### src/rtl/clk_switch_pkg.sv
`default_nettype none
// ============================================================================
// clk_switch_pkg : state encoding and default parameters for clk_switch_ctrl
// Revision 1.0
// ============================================================================
package clk_switch_pkg;

  localparam int c_num_req_def       = 4;
  localparam int c_num_select_def    = 2;
  localparam int c_gate_cycles_def   = 2;
  localparam int c_settle_cycles_def = 8;
  localparam int c_reset_sel_def     = 0;

  typedef enum logic [2:0] {
    ST_IDLE     = 3'd0,
    ST_ARB      = 3'd1,
    ST_GATE_OFF = 3'd2,
    ST_SWITCH   = 3'd3,
    ST_SETTLE   = 3'd4,
    ST_DONE     = 3'd5
  } state_e;

  function automatic int max_int(input int a, input int b);
    return (a > b) ? a : b;
  endfunction

endpackage
`default_nettype wire

### src/rtl/clk_switch_ctrl_rr_arbiter.sv
`default_nettype none
// ============================================================================
// rr_arbiter : round-robin one-hot grant, priority starts at ptr_i
// Revision 1.0
// ============================================================================
module rr_arbiter #(
  parameter  int NUM_REQ = 4,
  localparam int PW      = (NUM_REQ > 1) ? $clog2(NUM_REQ) : 1
) (
  input  logic [NUM_REQ-1:0] req_i,
  input  logic [PW-1:0]      ptr_i,
  output logic [NUM_REQ-1:0] grant_o
);

  logic [NUM_REQ-1:0] w_mask;
  logic [NUM_REQ-1:0] w_hi;
  logic [NUM_REQ-1:0] w_hi_lsb;
  logic [NUM_REQ-1:0] w_lo_lsb;

  for (genvar j = 0; j < NUM_REQ; j++) begin : g_mask
    assign w_mask[j] = (PW'(j) >= ptr_i);
  end

  // Lowest set bit at or above the pointer wins; otherwise wrap to the lowest overall.
  assign w_hi     = req_i & w_mask;
  assign w_hi_lsb = w_hi & (-w_hi);
  assign w_lo_lsb = req_i & (-req_i);
  assign grant_o  = (|w_hi) ? w_hi_lsb : w_lo_lsb;

endmodule
`default_nettype wire

### src/rtl/clk_switch_ctrl.sv
`default_nettype none
// ============================================================================
// clk_switch_ctrl : arbitrated glitch-safe clock source switch controller
// Revision 1.0
// ============================================================================
module clk_switch_ctrl
  import clk_switch_pkg::*;
#(
  parameter  int NUM_REQ       = c_num_req_def,
  parameter  int NUM_SELECT    = c_num_select_def,
  parameter  int GATE_CYCLES   = c_gate_cycles_def,
  parameter  int SETTLE_CYCLES = c_settle_cycles_def,
  parameter  int RESET_SEL     = c_reset_sel_def,
  localparam int SW            = (NUM_SELECT > 2) ? $clog2(NUM_SELECT) : 1
) (
  input  logic                  clk_i,
  input  logic                  srst_i,
  input  logic [NUM_REQ-1:0]    req_i,
  input  logic [NUM_REQ*SW-1:0] src_i,
  output logic [SW-1:0]         sel_o,
  output logic                  clk_en_o,
  output logic [NUM_REQ-1:0]    ack_o,
  output logic                  err_o,
  output logic                  busy_o
);

  localparam int c_pw         = (NUM_REQ > 1) ? $clog2(NUM_REQ) : 1;
  localparam int c_gate_eff   = (GATE_CYCLES < 1) ? 1 : GATE_CYCLES;
  localparam int c_settle_eff = (SETTLE_CYCLES < 1) ? 1 : SETTLE_CYCLES;
  localparam int c_cnt_max    = max_int(c_gate_eff, c_settle_eff);
  localparam int c_cw         = $clog2(c_cnt_max + 1);

  localparam logic [c_cw-1:0] c_gate_load   = c_gate_eff[c_cw-1:0];
  localparam logic [c_cw-1:0] c_settle_load = c_settle_eff[c_cw-1:0];
  localparam logic [c_cw-1:0] c_cnt_one     = 1;
  localparam logic [c_pw-1:0] c_ptr_one     = 1;
  localparam logic [c_pw-1:0] c_ptr_last    = c_pw'(NUM_REQ - 1);
  localparam logic [SW:0]     c_num_sel     = NUM_SELECT[SW:0];
  localparam logic [SW-1:0]   c_reset_sel   = RESET_SEL[SW-1:0];

  state_e               r_state;
  state_e               w_next;
  logic [c_cw-1:0]      r_cnt;
  logic [c_pw-1:0]      r_ptr;
  logic [c_pw-1:0]      r_win_idx;
  logic [NUM_REQ-1:0]   r_grant;
  logic [SW-1:0]        r_src;
  logic                 r_err;
  logic                 r_has_win;
  logic [SW-1:0]        r_sel;
  logic                 r_clk_en;
  logic [NUM_REQ-1:0]   r_ack;
  logic                 r_err_o;

  logic [NUM_REQ-1:0]   w_grant;
  logic [c_pw-1:0]      w_win_idx;
  logic [SW-1:0]        w_win_src;
  logic                 w_win_bad;
  logic                 w_clk_en_nxt;
  logic [NUM_REQ-1:0]   w_ack_nxt;
  logic                 w_err_nxt;

  rr_arbiter #(
    .NUM_REQ (NUM_REQ)
  ) u_rr_arbiter (
    .req_i   (req_i),
    .ptr_i   (r_ptr),
    .grant_o (w_grant)
  );

  always_comb begin
    w_win_idx = '0;
    w_win_src = '0;
    for (int r = 0; r < NUM_REQ; r++) begin
      if (w_grant[r]) begin
        w_win_idx = c_pw'(r);
        w_win_src = src_i[r*SW +: SW];
      end
    end
  end

  assign w_win_bad = ({1'b0, w_win_src} >= c_num_sel);

  // Reset parks the FSM in SETTLE so the boot path reuses the normal settle/DONE sequence.
  always_ff @(posedge clk_i) begin
    if (srst_i) r_state <= ST_SETTLE;
    else        r_state <= w_next;
  end

  always_comb begin
    w_next = r_state;
    unique case (r_state)
      ST_IDLE:     if (|req_i) w_next = ST_ARB;
      ST_ARB: begin
        if (!(|w_grant))                            w_next = ST_IDLE;
        else if (w_win_bad || (w_win_src == r_sel)) w_next = ST_DONE;
        else                                        w_next = ST_GATE_OFF;
      end
      ST_GATE_OFF: if (r_cnt <= c_cnt_one) w_next = ST_SWITCH;
      ST_SWITCH:   w_next = ST_SETTLE;
      ST_SETTLE:   if (r_cnt <= c_cnt_one) w_next = ST_DONE;
      ST_DONE:     w_next = ST_IDLE;
      default:     w_next = ST_IDLE;
    endcase
  end

  always_comb begin
    w_clk_en_nxt = (w_next == ST_IDLE) || (w_next == ST_ARB) || (w_next == ST_DONE);
    w_ack_nxt    = '0;
    w_err_nxt    = 1'b0;
    if (w_next == ST_DONE) begin
      if (r_state == ST_ARB) begin
        w_ack_nxt = w_grant;
        w_err_nxt = w_win_bad;
      end else if (r_has_win) begin
        w_ack_nxt = r_grant;
        w_err_nxt = r_err;
      end
    end
  end

  always_ff @(posedge clk_i) begin
    if (srst_i) begin
      r_cnt <= c_settle_load;
    end else if (r_state == ST_ARB && w_next == ST_GATE_OFF) begin
      r_cnt <= c_gate_load;
    end else if (r_state == ST_SWITCH) begin
      r_cnt <= c_settle_load;
    end else if ((r_state == ST_GATE_OFF || r_state == ST_SETTLE) && r_cnt > c_cnt_one) begin
      r_cnt <= r_cnt - c_cnt_one;
    end
  end

  always_ff @(posedge clk_i) begin
    if (srst_i) begin
      r_ptr     <= '0;
      r_win_idx <= '0;
      r_grant   <= '0;
      r_src     <= '0;
      r_err     <= 1'b0;
      r_has_win <= 1'b0;
      r_sel     <= c_reset_sel;
    end else begin
      if (r_state == ST_ARB) begin
        r_win_idx <= w_win_idx;
        r_grant   <= w_grant;
        r_src     <= w_win_src;
        r_err     <= w_win_bad;
        r_has_win <= |w_grant;
      end
      if (r_state == ST_SWITCH) r_sel <= r_src;
      if (r_state == ST_DONE) begin
        if (r_has_win) r_ptr <= (r_win_idx == c_ptr_last) ? '0 : r_win_idx + c_ptr_one;
        r_has_win <= 1'b0;
      end
    end
  end

  always_ff @(posedge clk_i) begin
    if (srst_i) begin
      r_clk_en <= 1'b0;
      r_ack    <= '0;
      r_err_o  <= 1'b0;
    end else begin
      r_clk_en <= w_clk_en_nxt;
      r_ack    <= w_ack_nxt;
      r_err_o  <= w_err_nxt;
    end
  end

  assign sel_o    = r_sel;
  assign clk_en_o = r_clk_en;
  assign ack_o    = r_ack;
  assign err_o    = r_err_o;
  assign busy_o   = (r_state != ST_IDLE);

endmodule
`default_nettype wire

### config.mk
export PLATFORM = asap7
export DESIGN_NAME = clk_switch_ctrl
export DESIGN_NICKNAME = d
export VERILOG_FILES = /design/src/rtl/clk_switch_pkg.sv /design/src/rtl/clk_switch_ctrl_rr_arbiter.sv /design/src/rtl/clk_switch_ctrl.sv
export SDC_FILE = /design/constraint.sdc
export NUM_CORES = 1
export LEC_CHECK = 0
export ABC_AREA = 1
export BUFFER_PORTS_ARGS = -buffer_cell BUFx2_ASAP7_75t_R
export CELL_PAD_IN_SITES_DETAIL_PLACEMENT = 1
export CELL_PAD_IN_SITES_GLOBAL_PLACEMENT = 2
export CORE_MARGIN = 1
export CORE_UTILIZATION = 30
export CORNER = BC
export DETAILED_ROUTE_END_ITERATION = 12
export PLACE_DENSITY = 0.78
export SETUP_SLACK_MARGIN = 30.0
export SYNTH_ARGS = -nofsm -noshare
export SYNTH_HDL_FRONTEND = slang
export SYNTH_SLANG_ARGS = --single-unit
### constraint.sdc
# times in ps, capacitances in fF
create_clock -name clk_i -period 250 [get_ports clk_i]
set_input_delay 50 -clock clk_i [delete_from_list [all_inputs] [get_ports clk_i]]
set_output_delay 50 -clock clk_i [all_outputs]
set_load 5 [all_outputs]
==> flow_summary.rst, run 1 <==
.. list-table::
   :header-rows: 1

   * - Metric
     - Value
   * - Run status
     - completed
   * - Total standard cell area after synthesis
     - slightly above 20 um^2
   * - Placeable Area
     - 66.05 um^2
   * - Warnings from Yosys
     - 1
   * - Adder-Cell Fraction of Synth Area
     - 0%
   * - First-pass GRT wire length
     - between 600 and 700 um
   * - DRC errors left
     - 0
   * - Number of fill cells
     - 426
   * - Arrival time at the worst endpoint
     - 253 ps
   * - Worst vdd rail ir drop
     - roughly 3900 uV
   * - Post-synthesis compound-gate area fraction
     - roughly a fifth
   * - Time the worst path needs with I/O delays and setup
     - around 230 ps
   * - Final core utilization
     - between 30% and 40%
   * - Total length of routed M3 wires
     - 184 um
   * - Number of endpoints with negative hold slack in the final report
     - 0
   * - Leakage component of the power
     - about 0.016 uW
   * - Grt total ovfl
     - 0
   * - Antenna violation net count after detailed routing
     - 0
   * - Number of synthesized register bits
     - 23
   * - Main synth FF type
     - DFFHQNx1
   * - Setup repair after global routing missed its margin
     - yes
   * - Kind of cell with the highest combined delay on the critical path
     - simple AND/OR/NAND/NOR gates
   * - Synthesized instance count
     - between 150 and 200
   * - Fraction of the yosys area taken by sequential cells
     - 33.33%
   * - Share of post-route cells with drive strength above 1
     - 33.67%
   * - Storage cell area
     - 6.707 um^2
   * - CTS sink count
     - 23
   * - Starting density of the core
     - between 30% and 40%
   * - Layout area overhead
     - 23.63%
   * - Fraction of synthesized cell area in xor and xnor cells
     - 3.188%
   * - Startpoint of the lowest-slack register-to-register path
     - r_ptr[0]$_SDFFE_PP0P_
   * - Critical path, cell by cell
     - OAI21x1 > NAND2x1 > NOR2x1 > NAND2x1 > AOI21x1 > NOR2x2 > NAND3x2 > NAND2x2 > NOR2x2 > OAI21x1 > BUFx6f > NOR3x1
   * - Overall die height
     - a little over 10 um
   * - Final Net Count
     - ~210
   * - Critical path fanouts, max
     - 5
   * - R2R depth
     - 12
   * - Setup TNS after final layout
     - 0 ps
   * - Htree depth
     - 1
   * - Total of buffers placed on input and output ports
     - 16
   * - Number of design-rule violations left by the first detailed-router iteration
     - 33
   * - Die footprint
     - 103.8 um^2
   * - Via density per instance
     - 5.469
   * - Avg Cell Area, Syn
     - 0.1234 um^2
   * - Buffer type at the clock tree root
     - BUFx2
   * - Via Count
     - between 1000 and 1500
   * - Post-CTS clock slew at the launch and capture registers of the worst setup and hold paths
     - 30 ps
   * - P per Cell Area
     - 20090 mW/mm^2
   * - Routed wire length
     - roughly 370 um
   * - Area of combinational cells with multiple inputs
     - between 10 and 15 um^2
   * - Worst hold start
     - srst_i
   * - Setup violations, final
     - 0
   * - Post-synth ARST share
     - 0%
   * - Worst skew pair latency
     - roughly 36 ps
   * - Total buffers and inverters traversed by the critical path
     - 1
   * - Tightest slew margin relative to the limit
     - 79.09%
   * - Largest net degree at the start of global routing
     - 14
   * - All-Layer GR Usage
     - 4.679%
   * - Iteration count of the initial detailed-routing pass
     - 4
   * - Endpoint class of the critical path
     - register
   * - Synthesized-area fraction occupied by and/or/nand/nor cells
     - 33.91%
   * - Routed len/inst
     - 1.453 um
   * - Transition time at the pin with the least slew margin
     - 66.90 ps
   * - Number of library cell types mapped by synthesis
     - 28
   * - Critical setup path kind
     - register to register
   * - Number of hold buffers added after cts
     - 0
   * - Top-Level Pins
     - 18
   * - Placer's final routability congestion estimate
     - 0.5151
   * - Internal reg-to-reg setup slack
     - ~24 ps
   * - Worst setup SP type
     - register
   * - Req. time, crit path
     - 277 ps
   * - Total nets after synthesis
     - around 170
   * - Largest incremental delay on the critical path
     - 52 ps
   * - Detail Route M4 WL
     - 21 um
   * - Min-Delay Path Depth
     - 2
   * - Hold endpoint
     - r_cnt[1]$_SDFFE_PP0P_
   * - Largest family of logic cells by synthesized area
     - simple AND/OR/NAND/NOR gates
   * - Worst Skew
     - 2.912 ps
   * - Number of diodes
     - 0
   * - Width of the die
     - 10.19 um
   * - Clock buffers created by TritonCTS
     - 3
   * - Cell row count
     - 30
   * - Period utilization
     - 90.28%
   * - Worst flop-to-flop path endpoint
     - ack_o[1]$_SDFF_PP0_
   * - Estimated wirelength of the detail-placed design
     - 294.4 um
   * - Number of buffers on the longest clock path
     - 2
   * - Launching instance or port of the critical path
     - r_ptr[0]$_SDFFE_PP0P_
   * - Highest clock rate
     - 4431 MHz
   * - Number of pins with negative max-slew slack in the final report
     - 0
   * - Vias in the first global route
     - 1386
   * - M2 WL
     - 155 um
   * - Maximum capacitance violations
     - 0
   * - Min-Delay Path Class
     - primary input to register
   * - Critical path's slowest cell
     - DFFHQNx1
   * - CTS tree
     - done
==> registers in the layout, indices dropped and copies added, names as in the netlist <==
signal,cells
ack_o,4
clk_en_o,1
r_cnt,4
r_grant,4
r_has_win,1
r_ptr,2
r_src,1
r_state,3
r_win_idx,2
sel_o,1
==> worst max-delay path by stage <==
stage | slack [ps] | cells past startpoint | end
floorplan | 18 | 11 | ack_o[0]$_SDFF_PP0_
global placement | 1 | 12 | ack_o[1]$_SDFF_PP0_
detailed placement | 0.2 | 12 | ack_o[1]$_SDFF_PP0_
CTS | 25 | 12 | ack_o[1]$_SDFF_PP0_
global route | 13 | 12 | ack_o[1]$_SDFF_PP0_
finish | 24 | 12 | ack_o[1]$_SDFF_PP0_
==> metal layers <==
layer  track usage, %  part of all wire, %  vias up
M1                  -                    -      588
M2              10.08                   42      765
M3              9.752                   49       34
M4              1.452                  5.6       13
M5              1.343                  2.7        0
M6                  0                    0        0
M7                  0                    0        -
==> layout by cell type (no fill, tap or decap) <==
master and instances:
AND2x2 4, AND3x1 9, AO21x1 3, AO32x1 1, AOI211x1 2, AOI21x1 13
AOI22x1 1, BUFx12 1, BUFx2 19, BUFx3 16, BUFx6f 2, DFFHQNx1 23
INVx1 26, INVx2 2, NAND2x1 19, NAND2x2 2, NAND3x1 3, NAND3x2 1
NOR2x1 12, NOR2x2 3, NOR3x1 6, OA211x2 3, OA21x2 6, OAI21x1 8
OR2x2 3, OR3x1 1, OR4x1 1, OR5x1 1, TIELOx1 1, XNOR2x2 3
XOR2x2 1
==> worst register-to-register path: cells and delay by family, from the launching register on <==
kind	cells	stage delay [ps]
buf+inv	1	19
compound gates	3	48
simple gates	8	99
flops	1	52
==> cell families (layout without fill, tap and decap cells) <==
kind of cell	count (synthesis)	count (layout)
buf+inv	33	66
compound gates	37	37
simple gates	65	65
xor+xnor	4	4
flops	23	23
other cells	1	1
==> what timing repair did <==
item	CTS	global route
endpoints found under the hold margin	0	0
setup endpoints to repair	12	12
pin swaps	7	3
gates resized for setup	2	0
setup buffers	8	2
==> synthesized netlist by cell type (3+ instances only) <==
cell type / n / share of area [%]
AOI21x1: 13 / 7.5
AO21x1: 3 / 1.3
NOR3x1: 6 / 4.8
OAI21x1: 8 / 4.6
XNOR2x2: 3 / 2.4
NAND3x1: 3 / 2.4
NAND2x1: 19 / 8.3
NOR2x1: 13 / 5.7
DFFHQNx1: 23 / 33
BUFx2: 5 / 1.8
OR2x2: 3 / 1.3
INVx1: 26 / 5.7
OA211x2: 3 / 1.7
AND2x2: 4 / 1.7
OA21x2: 6 / 3.0
AND3x1: 9 / 3.9
==> layout make-up <==
class | count | area share (%)
tap | 60 | 7.034
multi-input combinational | 106 | 47.48
sequential | 23 | 26.96
clock buffer | 4 | 1.817
tie | 1 | 0.1758
inverter | 28 | 5.041
timing repair buffer | 34 | 11.49
==> metrics by stage <==
| stage | cells | cell area (um^2) | hold slack [ps] | worst slack [ps] | total power, uW |
|---|---|---|---|---|---|
| floorplan | 163 | 20.12 | 35.96 | 17.56 | 379.9 |
| global placement | 242 | 23.37 | 37.34 | 1.280 | 406.4 |
| detailed placement | 242 | 23.37 | 37.36 | 0.1618 | 406.5 |
| CTS | 254 | 24.70 | 29.58 | 25.40 | 501.5 |
| global route | 256 | 24.87 | 29.25 | 13.29 | 516.4 |
| finish | 256 | 24.87 | 29.08 | 24.31 | 499.7 |
==> power by group <==
| group | total [uW] | internal [uW] | switching (uW) |
|---|---|---|---|
| Sequential | 194 | 173 | 20.9 |
| Combinational | 217 | 103 | 115 |
| Clock | 88.4 | 43.6 | 44.7 |
(Power assumes the default switching activity.)
==> run 2: changes to the inputs <==
--- a/config.mk
+++ b/config.mk
@@ -14,6 +14,7 @@
 export CORNER = BC
 export DETAILED_ROUTE_END_ITERATION = 12
 export PLACE_DENSITY = 0.78
+export REMOVE_ABC_BUFFERS = 1
 export SETUP_SLACK_MARGIN = 30.0
 export SYNTH_ARGS = -nofsm -noshare
 export SYNTH_HDL_FRONTEND = slang
==> run 2 against run 1 <==
Net effect: setup slack got worse by 9.5 ps; count of clock-buffer cells in the layout unchanged; sequential share of layout area increased by 0.11 points; critical path type unchanged; largest cell class unchanged.
==> flow_summary.rst, run 2 (synthesized netlist as in run 1, its figures left out) <==
.. list-table::
   :header-rows: 1

   * - Metric
     - Value
   * - Run status
     - completed
   * - Overall die height
     - 10.19 um
   * - Critical path's slowest cell
     - DFFHQNx2
   * - Worst flop-to-flop path endpoint
     - r_cnt[1]$_SDFFE_PP0P_
   * - Cell row count
     - 30
   * - Storage cell area
     - 6.721 um^2
   * - Time the worst path needs with I/O delays and setup
     - 235.2 ps
   * - Number of diodes
     - 0
   * - Worst vdd rail ir drop
     - 4534 uV
   * - Critical path, cell by cell
     - NAND2x2 > AOI21x1 > NOR2x1 > NAND2x1 > AOI21x1 > BUFx3 > OAI21x1 > NAND2x2 > BUFx6f > AOI21x1 > NAND3x1 > AOI21x1
   * - Startpoint of the lowest-slack register-to-register path
     - r_ptr[0]$_SDFFE_PP0P_
   * - Estimated wirelength of the detail-placed design
     - 293.9 um
   * - Largest net degree at the start of global routing
     - 14
   * - Setup violations, final
     - 0
   * - Number of buffers on the longest clock path
     - 2
   * - Placer's final routability congestion estimate
     - approximately 0.53
   * - P per Cell Area
     - 19920 mW/mm^2
   * - Grt total ovfl
     - 0
   * - Via Count
     - 1400
   * - Width of the die
     - 10.19 um
   * - Internal reg-to-reg setup slack
     - roughly 15 ps
   * - Top-Level Pins
     - 18
   * - Period utilization
     - about 94%
   * - Min-Delay Path Class
     - primary input to register
   * - Setup repair after global routing missed its margin
     - yes
   * - Transition time at the pin with the least slew margin
     - 68.88 ps
   * - Endpoint class of the critical path
     - register
   * - Post-CTS clock slew at the launch and capture registers of the worst setup and hold paths
     - around 32 ps
   * - Htree depth
     - 1
   * - Largest incremental delay on the critical path
     - 53 ps
   * - CTS sink count
     - 23
   * - Layout area overhead
     - 23.41%
   * - Cell repeated most along the worst path
     - AOI21x1
   * - Number of design-rule violations left by the first detailed-router iteration
     - 15
   * - Via density per instance
     - 5.469
   * - Leakage component of the power
     - 0.01543 uW
   * - Number of endpoints with negative hold slack in the final report
     - 0
   * - Number of hold buffers added after cts
     - 0
   * - All-Layer GR Usage
     - 4.865%
   * - Number of pins with negative max-slew slack in the final report
     - 0
   * - Vias in the first global route
     - between 1000 and 1500
   * - Endpoint of the most critical setup path
     - r_cnt[1]$_SDFFE_PP0P_
   * - Starting density of the core
     - between 30% and 40%
   * - Arrival time at the worst endpoint
     - 261 ps
   * - Clock buffers created by TritonCTS
     - 3
   * - Worst skew pair latency
     - 38 ps
   * - Worst Skew
     - 4.809 ps
   * - Share of post-route cells with drive strength above 1
     - approximately 34%
   * - Tightest slew margin relative to the limit
     - 78.47%
   * - Iteration count of the initial detailed-routing pass
     - 2
   * - CTS tree
     - done
   * - Placement-stage worst setup slack
     - -0.4853 ps
   * - Tightest hold margin
     - around 28 ps
   * - Antenna violation net count after detailed routing
     - 0
   * - Req. time, crit path
     - approximately 280 ps
   * - Setup TNS after final layout
     - 0 ps
   * - Critical path fanouts, max
     - 6
   * - Buffer type at the clock tree root
     - BUFx2
   * - First-pass GRT wire length
     - around 630 um
   * - Die footprint
     - 103.8 um^2
   * - R2R depth
     - 12
   * - Maximum capacitance violations
     - 0
   * - Area of combinational cells with multiple inputs
     - 11.81 um^2
   * - Number of fill cells
     - 433
   * - Total of buffers placed on input and output ports
     - 16
   * - Top library cells by usage in the layout, fill and taps aside
     - INVx1, DFFHQNx1, NAND2x1, BUFx2, BUFx3
   * - Routed wire length
     - 372 um
   * - Final Net Count
     - slightly above 200
   * - Routed len/inst
     - 1.453 um
   * - Placeable Area
     - 66.05 um^2
   * - Launching instance or port of the critical path
     - r_ptr[0]$_SDFFE_PP0P_
   * - Commonest non-fill, non-tap cell in the layout
     - INVx1
   * - Highest clock rate
     - approximately 4300 MHz
   * - Worst setup SP type
     - register
   * - DRC errors left
     - 0
   * - Post-layout worst setup margin
     - 14.81 ps
   * - Critical setup path kind
     - register to register
## run 2: changes by cell type in the layout (fill, tap and decap cells not counted)
cell      change
BUFx6f        -1
DFFHQNx2      +1
DFFHQNx1      -1
BUFx3         +1
## run 2: routing by layer
| metal | share of wire [%] | vias to the layer above | routed length, um | track usage, % |
|---|---|---|---|---|
| M7 | 0 | - | 0 | 0 |
| M1 | - | 588 | - | - |
| M6 | 0 | 0 | 0 | 0 |
| M4 | 5.1 | 16 | 19 | 1.855 |
| M3 | 48 | 35 | 178 | 9.845 |
| M2 | 44 | 761 | 164 | 10.71 |
| M5 | 2.7 | 0 | 10 | 1.175 |
## run 2: how the worst min path moves through the flow
stage,start,endpoint,cells past startpoint
final,srst_i,r_win_idx[1]$_SDFFE_PP0P_,2
after CTS,srst_i,r_win_idx[1]$_SDFFE_PP0P_,2
after global routing,srst_i,r_grant[0]$_SDFFE_PP0P_,2
after floorplan,r_cnt[3]$_SDFFE_PP1P_,r_cnt[3]$_SDFFE_PP1P_,1
after detailed placement,r_cnt[3]$_SDFFE_PP1P_,r_cnt[3]$_SDFFE_PP1P_,1
after global placement,r_cnt[3]$_SDFFE_PP1P_,r_cnt[3]$_SDFFE_PP1P_,1
## run 2: power breakdown
group	switching [uW]	internal (uW)
logic	115	99.3
clock network	44.0	43.5
registers	19.9	173
## run 2: layout make-up
type | count | share of cell area [%]
Tap cell | 60 | 7.046
Tie cell | 1 | 0.1762
Multi-Input combinational cell | 106 | 47.56
Clock buffer | 4 | 1.820
Timing Repair Buffer | 34 | 11.27
Sequential cell | 23 | 27.07
Inverter | 28 | 5.050
## run 2: through the flow
| step | cell area [um^2] | util [%] | cells | power (uW) |
|---|---|---|---|---|
| finish | 24.83 | 37.59 | 256 | 494.7 |
| CTS | 24.83 | 37.59 | 256 | 496.9 |
| floorplan | 19.76 | - | 158 | 375.6 |
| global route | 24.83 | 37.59 | 256 | 512.5 |
| global placement | 23.55 | 35.65 | 244 | 407.0 |
| detailed placement | 23.55 | 35.65 | 244 | 407.5 |
## run 2: worst max-delay path: cells and delay by family (launching register included)
kind / cells / cell delay [ps]
DFF: 1 / 53
and+or+nand+nor: 5 / 60
AOI/OAI and AO/OA: 5 / 75
buffers and inverters: 2 / 32
## run 2: repair_timing
item                                    4_1_cts  5_1_grt
pin swaps                                    17        3
setup buffers                                 8        0
endpoints found under the setup margin       11       12
resized for setup                             3        0
==> run 3: changes to the inputs <==
--- a/config.mk
+++ b/config.mk
@@ -10,10 +10,10 @@
 export CELL_PAD_IN_SITES_DETAIL_PLACEMENT = 1
 export CELL_PAD_IN_SITES_GLOBAL_PLACEMENT = 2
 export CORE_MARGIN = 1
-export CORE_UTILIZATION = 30
+export CORE_UTILIZATION = 37
 export CORNER = BC
 export DETAILED_ROUTE_END_ITERATION = 12
-export PLACE_DENSITY = 0.78
+export PLACE_DENSITY = 0.91
 export REMOVE_ABC_BUFFERS = 1
 export SETUP_SLACK_MARGIN = 30.0
 export SYNTH_ARGS = -nofsm -noshare
==> run 3 against run 2 <==
Net effect: sequential cell count stayed put; wire length is 6.2% higher; via count is 0.93% lower; non-clock buffer count is 1 higher; sequential share of layout area hardly changed; global-route usage is 0.99 points higher; critical path type unchanged.
==> flow_summary.rst, run 3 (synthesized netlist as in run 1, its figures left out) <==
.. list-table::
   :header-rows: 1

   * - Metric
     - Value
   * - Min-Delay Path Class
     - primary input to register
   * - Worst Skew
     - 3.091 ps
   * - CTS tree
     - done
   * - Time the worst path needs with I/O delays and setup
     - 230.0 ps
   * - Transition time at the pin with the least slew margin
     - 66.45 ps
   * - Kind of cell with the highest combined delay on the critical path
     - simple AND/OR/NAND/NOR gates
   * - Worst vdd rail ir drop
     - 3681 uV
   * - Critical setup path kind
     - register to register
   * - Req. time, crit path
     - around 280 ps
   * - Starting density of the core
     - 37.58%
   * - Setup violations, final
     - 0
   * - Number of pins with negative max-slew slack in the final report
     - 0
   * - Total power
     - 502.5 uW
   * - Number of buffers on the longest clock path
     - 2
   * - All-Layer GR Usage
     - slightly below 6%
   * - Final core utilization
     - 46.32%
   * - Placement-stage worst setup slack
     - -0.4918 ps
   * - P per Cell Area
     - 20260 mW/mm^2
   * - Vias in the first global route
     - ~1500
   * - Critical path's slowest cell
     - DFFHQNx2
   * - Routed len/inst
     - roughly 1.6 um
   * - Largest incremental delay on the critical path
     - 54 ps
   * - Period utilization
     - between 90 and 100%
   * - Maximum capacitance violations
     - 0
   * - Via Count
     - roughly 1400
   * - Estimated wirelength of the detail-placed design
     - 315.4 um
   * - Post-layout worst setup margin
     - 20.04 ps
   * - Highest clock rate
     - roughly 4300 MHz
   * - DRC errors left
     - 0
   * - Total buffers and inverters traversed by the critical path
     - 1
   * - Die footprint
     - 87.87 um^2
   * - Largest net degree at the start of global routing
     - 14
   * - Layout area overhead
     - 23.26%
   * - Via density per instance
     - 5.526
   * - Critical path, cell by cell
     - NAND2x2 > AOI21x1 > NOR2x1 > NAND2x1 > AOI21x1 > NOR2x2 > NAND3x2 > NAND2x2 > NOR2x2 > BUFx3 > NOR2x2 > NAND2x1
   * - Top-Level Pins
     - 18
   * - Top library cells by usage in the layout, fill and taps aside
     - INVx1, DFFHQNx1, NAND2x1, BUFx2, BUFx3
   * - Number of design-rule violations left by the first detailed-router iteration
     - 26
   * - Number of hold buffers added after cts
     - 0
   * - Setup repair after global routing missed its margin
     - yes
   * - Worst skew pair latency
     - 37 ps
   * - Final Cell Area
     - 24.80 um^2
   * - Width of the die
     - 9.374 um
   * - Commonest non-fill, non-tap cell in the layout
     - INVx1
   * - Number of diodes
     - 0
   * - Grt total ovfl
     - 0
   * - First-pass GRT wire length
     - 655 um
   * - Share of post-route cells with drive strength above 1
     - roughly 35%
   * - Overall die height
     - 9.374 um
   * - Worst setup SP type
     - register
   * - Total of buffers placed on input and output ports
     - 16
   * - Run status
     - completed
   * - Arrival time at the worst endpoint
     - 258 ps
   * - Htree depth
     - 1
   * - Routed wire length
     - ~400 um
   * - Antenna violation net count after detailed routing
     - 0
   * - Placer's final routability congestion estimate
     - between 0.5 and 0.6
   * - CTS sink count
     - 23
   * - Tightest slew margin relative to the limit
     - 79.24%
   * - Clock buffers created by TritonCTS
     - 3
   * - Iteration count of the initial detailed-routing pass
     - 2
   * - Endpoint class of the critical path
     - register
   * - Cell row count
     - 27
   * - Cell area after placement
     - about 23 um^2
   * - Critical path fanouts, max
     - 6
   * - Cell repeated most along the worst path
     - NOR2x2
   * - Leakage component of the power
     - approximately 0.016 uW
   * - Placeable Area
     - approximately 54 um^2
   * - Final Net Count
     - between 200 and 250
   * - Buffer type at the clock tree root
     - BUFx2
   * - Post-CTS clock slew at the launch and capture registers of the worst setup and hold paths
     - 30 ps
   * - Number of endpoints with negative hold slack in the final report
     - 0
==> run 3: cell count changes in the layout (fill, tap and decap cells not counted), sizes merged <==
cell,previous run,this run
BUF,38,39
==> run 3: final cells by class <==
cell class	count	area, um^2
clock buffer	4	0.4520
fill	365	28.74
inverter	28	1.254
multi-input combinational	106	11.81
sequential	23	6.721
tap	54	1.575
tie	1	0.04374
timing repair buffer	35	2.945
==> run 3: where the power goes <==
| group | internal, uW | switching, uW |
|---|---|---|
| combinational | 104 | 118 |
| sequential | 173 | 19.9 |
| clock | 43.6 | 44.1 |
==> run 3: timing repair <==
| item | 4_1_cts | 5_1_grt |
|---|---|---|
| pin swaps | 8 | 11 |
| resized for setup | 1 | 1 |
| setup endpoints to repair | 12 | 12 |
| endpoints found under the hold margin | 0 | 0 |
| setup buffers | 9 | 2 |
==> run 3: final timing paths <==
kind	endpoint	cells after the start	slack (ps)	start
setup / recovery	r_state[2]$_SDFF_PP1_	12	20	r_ptr[0]$_SDFFE_PP0P_
hold / removal	r_grant[3]$_SDFFE_PP0P_	2	28	srst_i
setup reg to reg	r_state[2]$_SDFF_PP1_	12	20	r_ptr[0]$_SDFFE_PP0P_
hold reg to reg	r_cnt[3]$_SDFFE_PP1P_	1	39	r_cnt[3]$_SDFFE_PP1P_
==> run 3: metrics by stage <==
step	TNS (ps)	instances	hold slack, ps
after floorplan	0	158	35.97
after global placement	0	236	36.96
after detailed placement	-1.106	236	37.80
after CTS	0	249	29.18
after global routing	0	251	28.16
final	0	251	28.25
==> run 3: metal layers <==
layer / track usage [%] / wire [um]
M7: 0 / 0
M6: 0 / 0
M5: 2.158 / 14
M4: 1.173 / 24
M3: 12.47 / 199
M2: 12.42 / 156
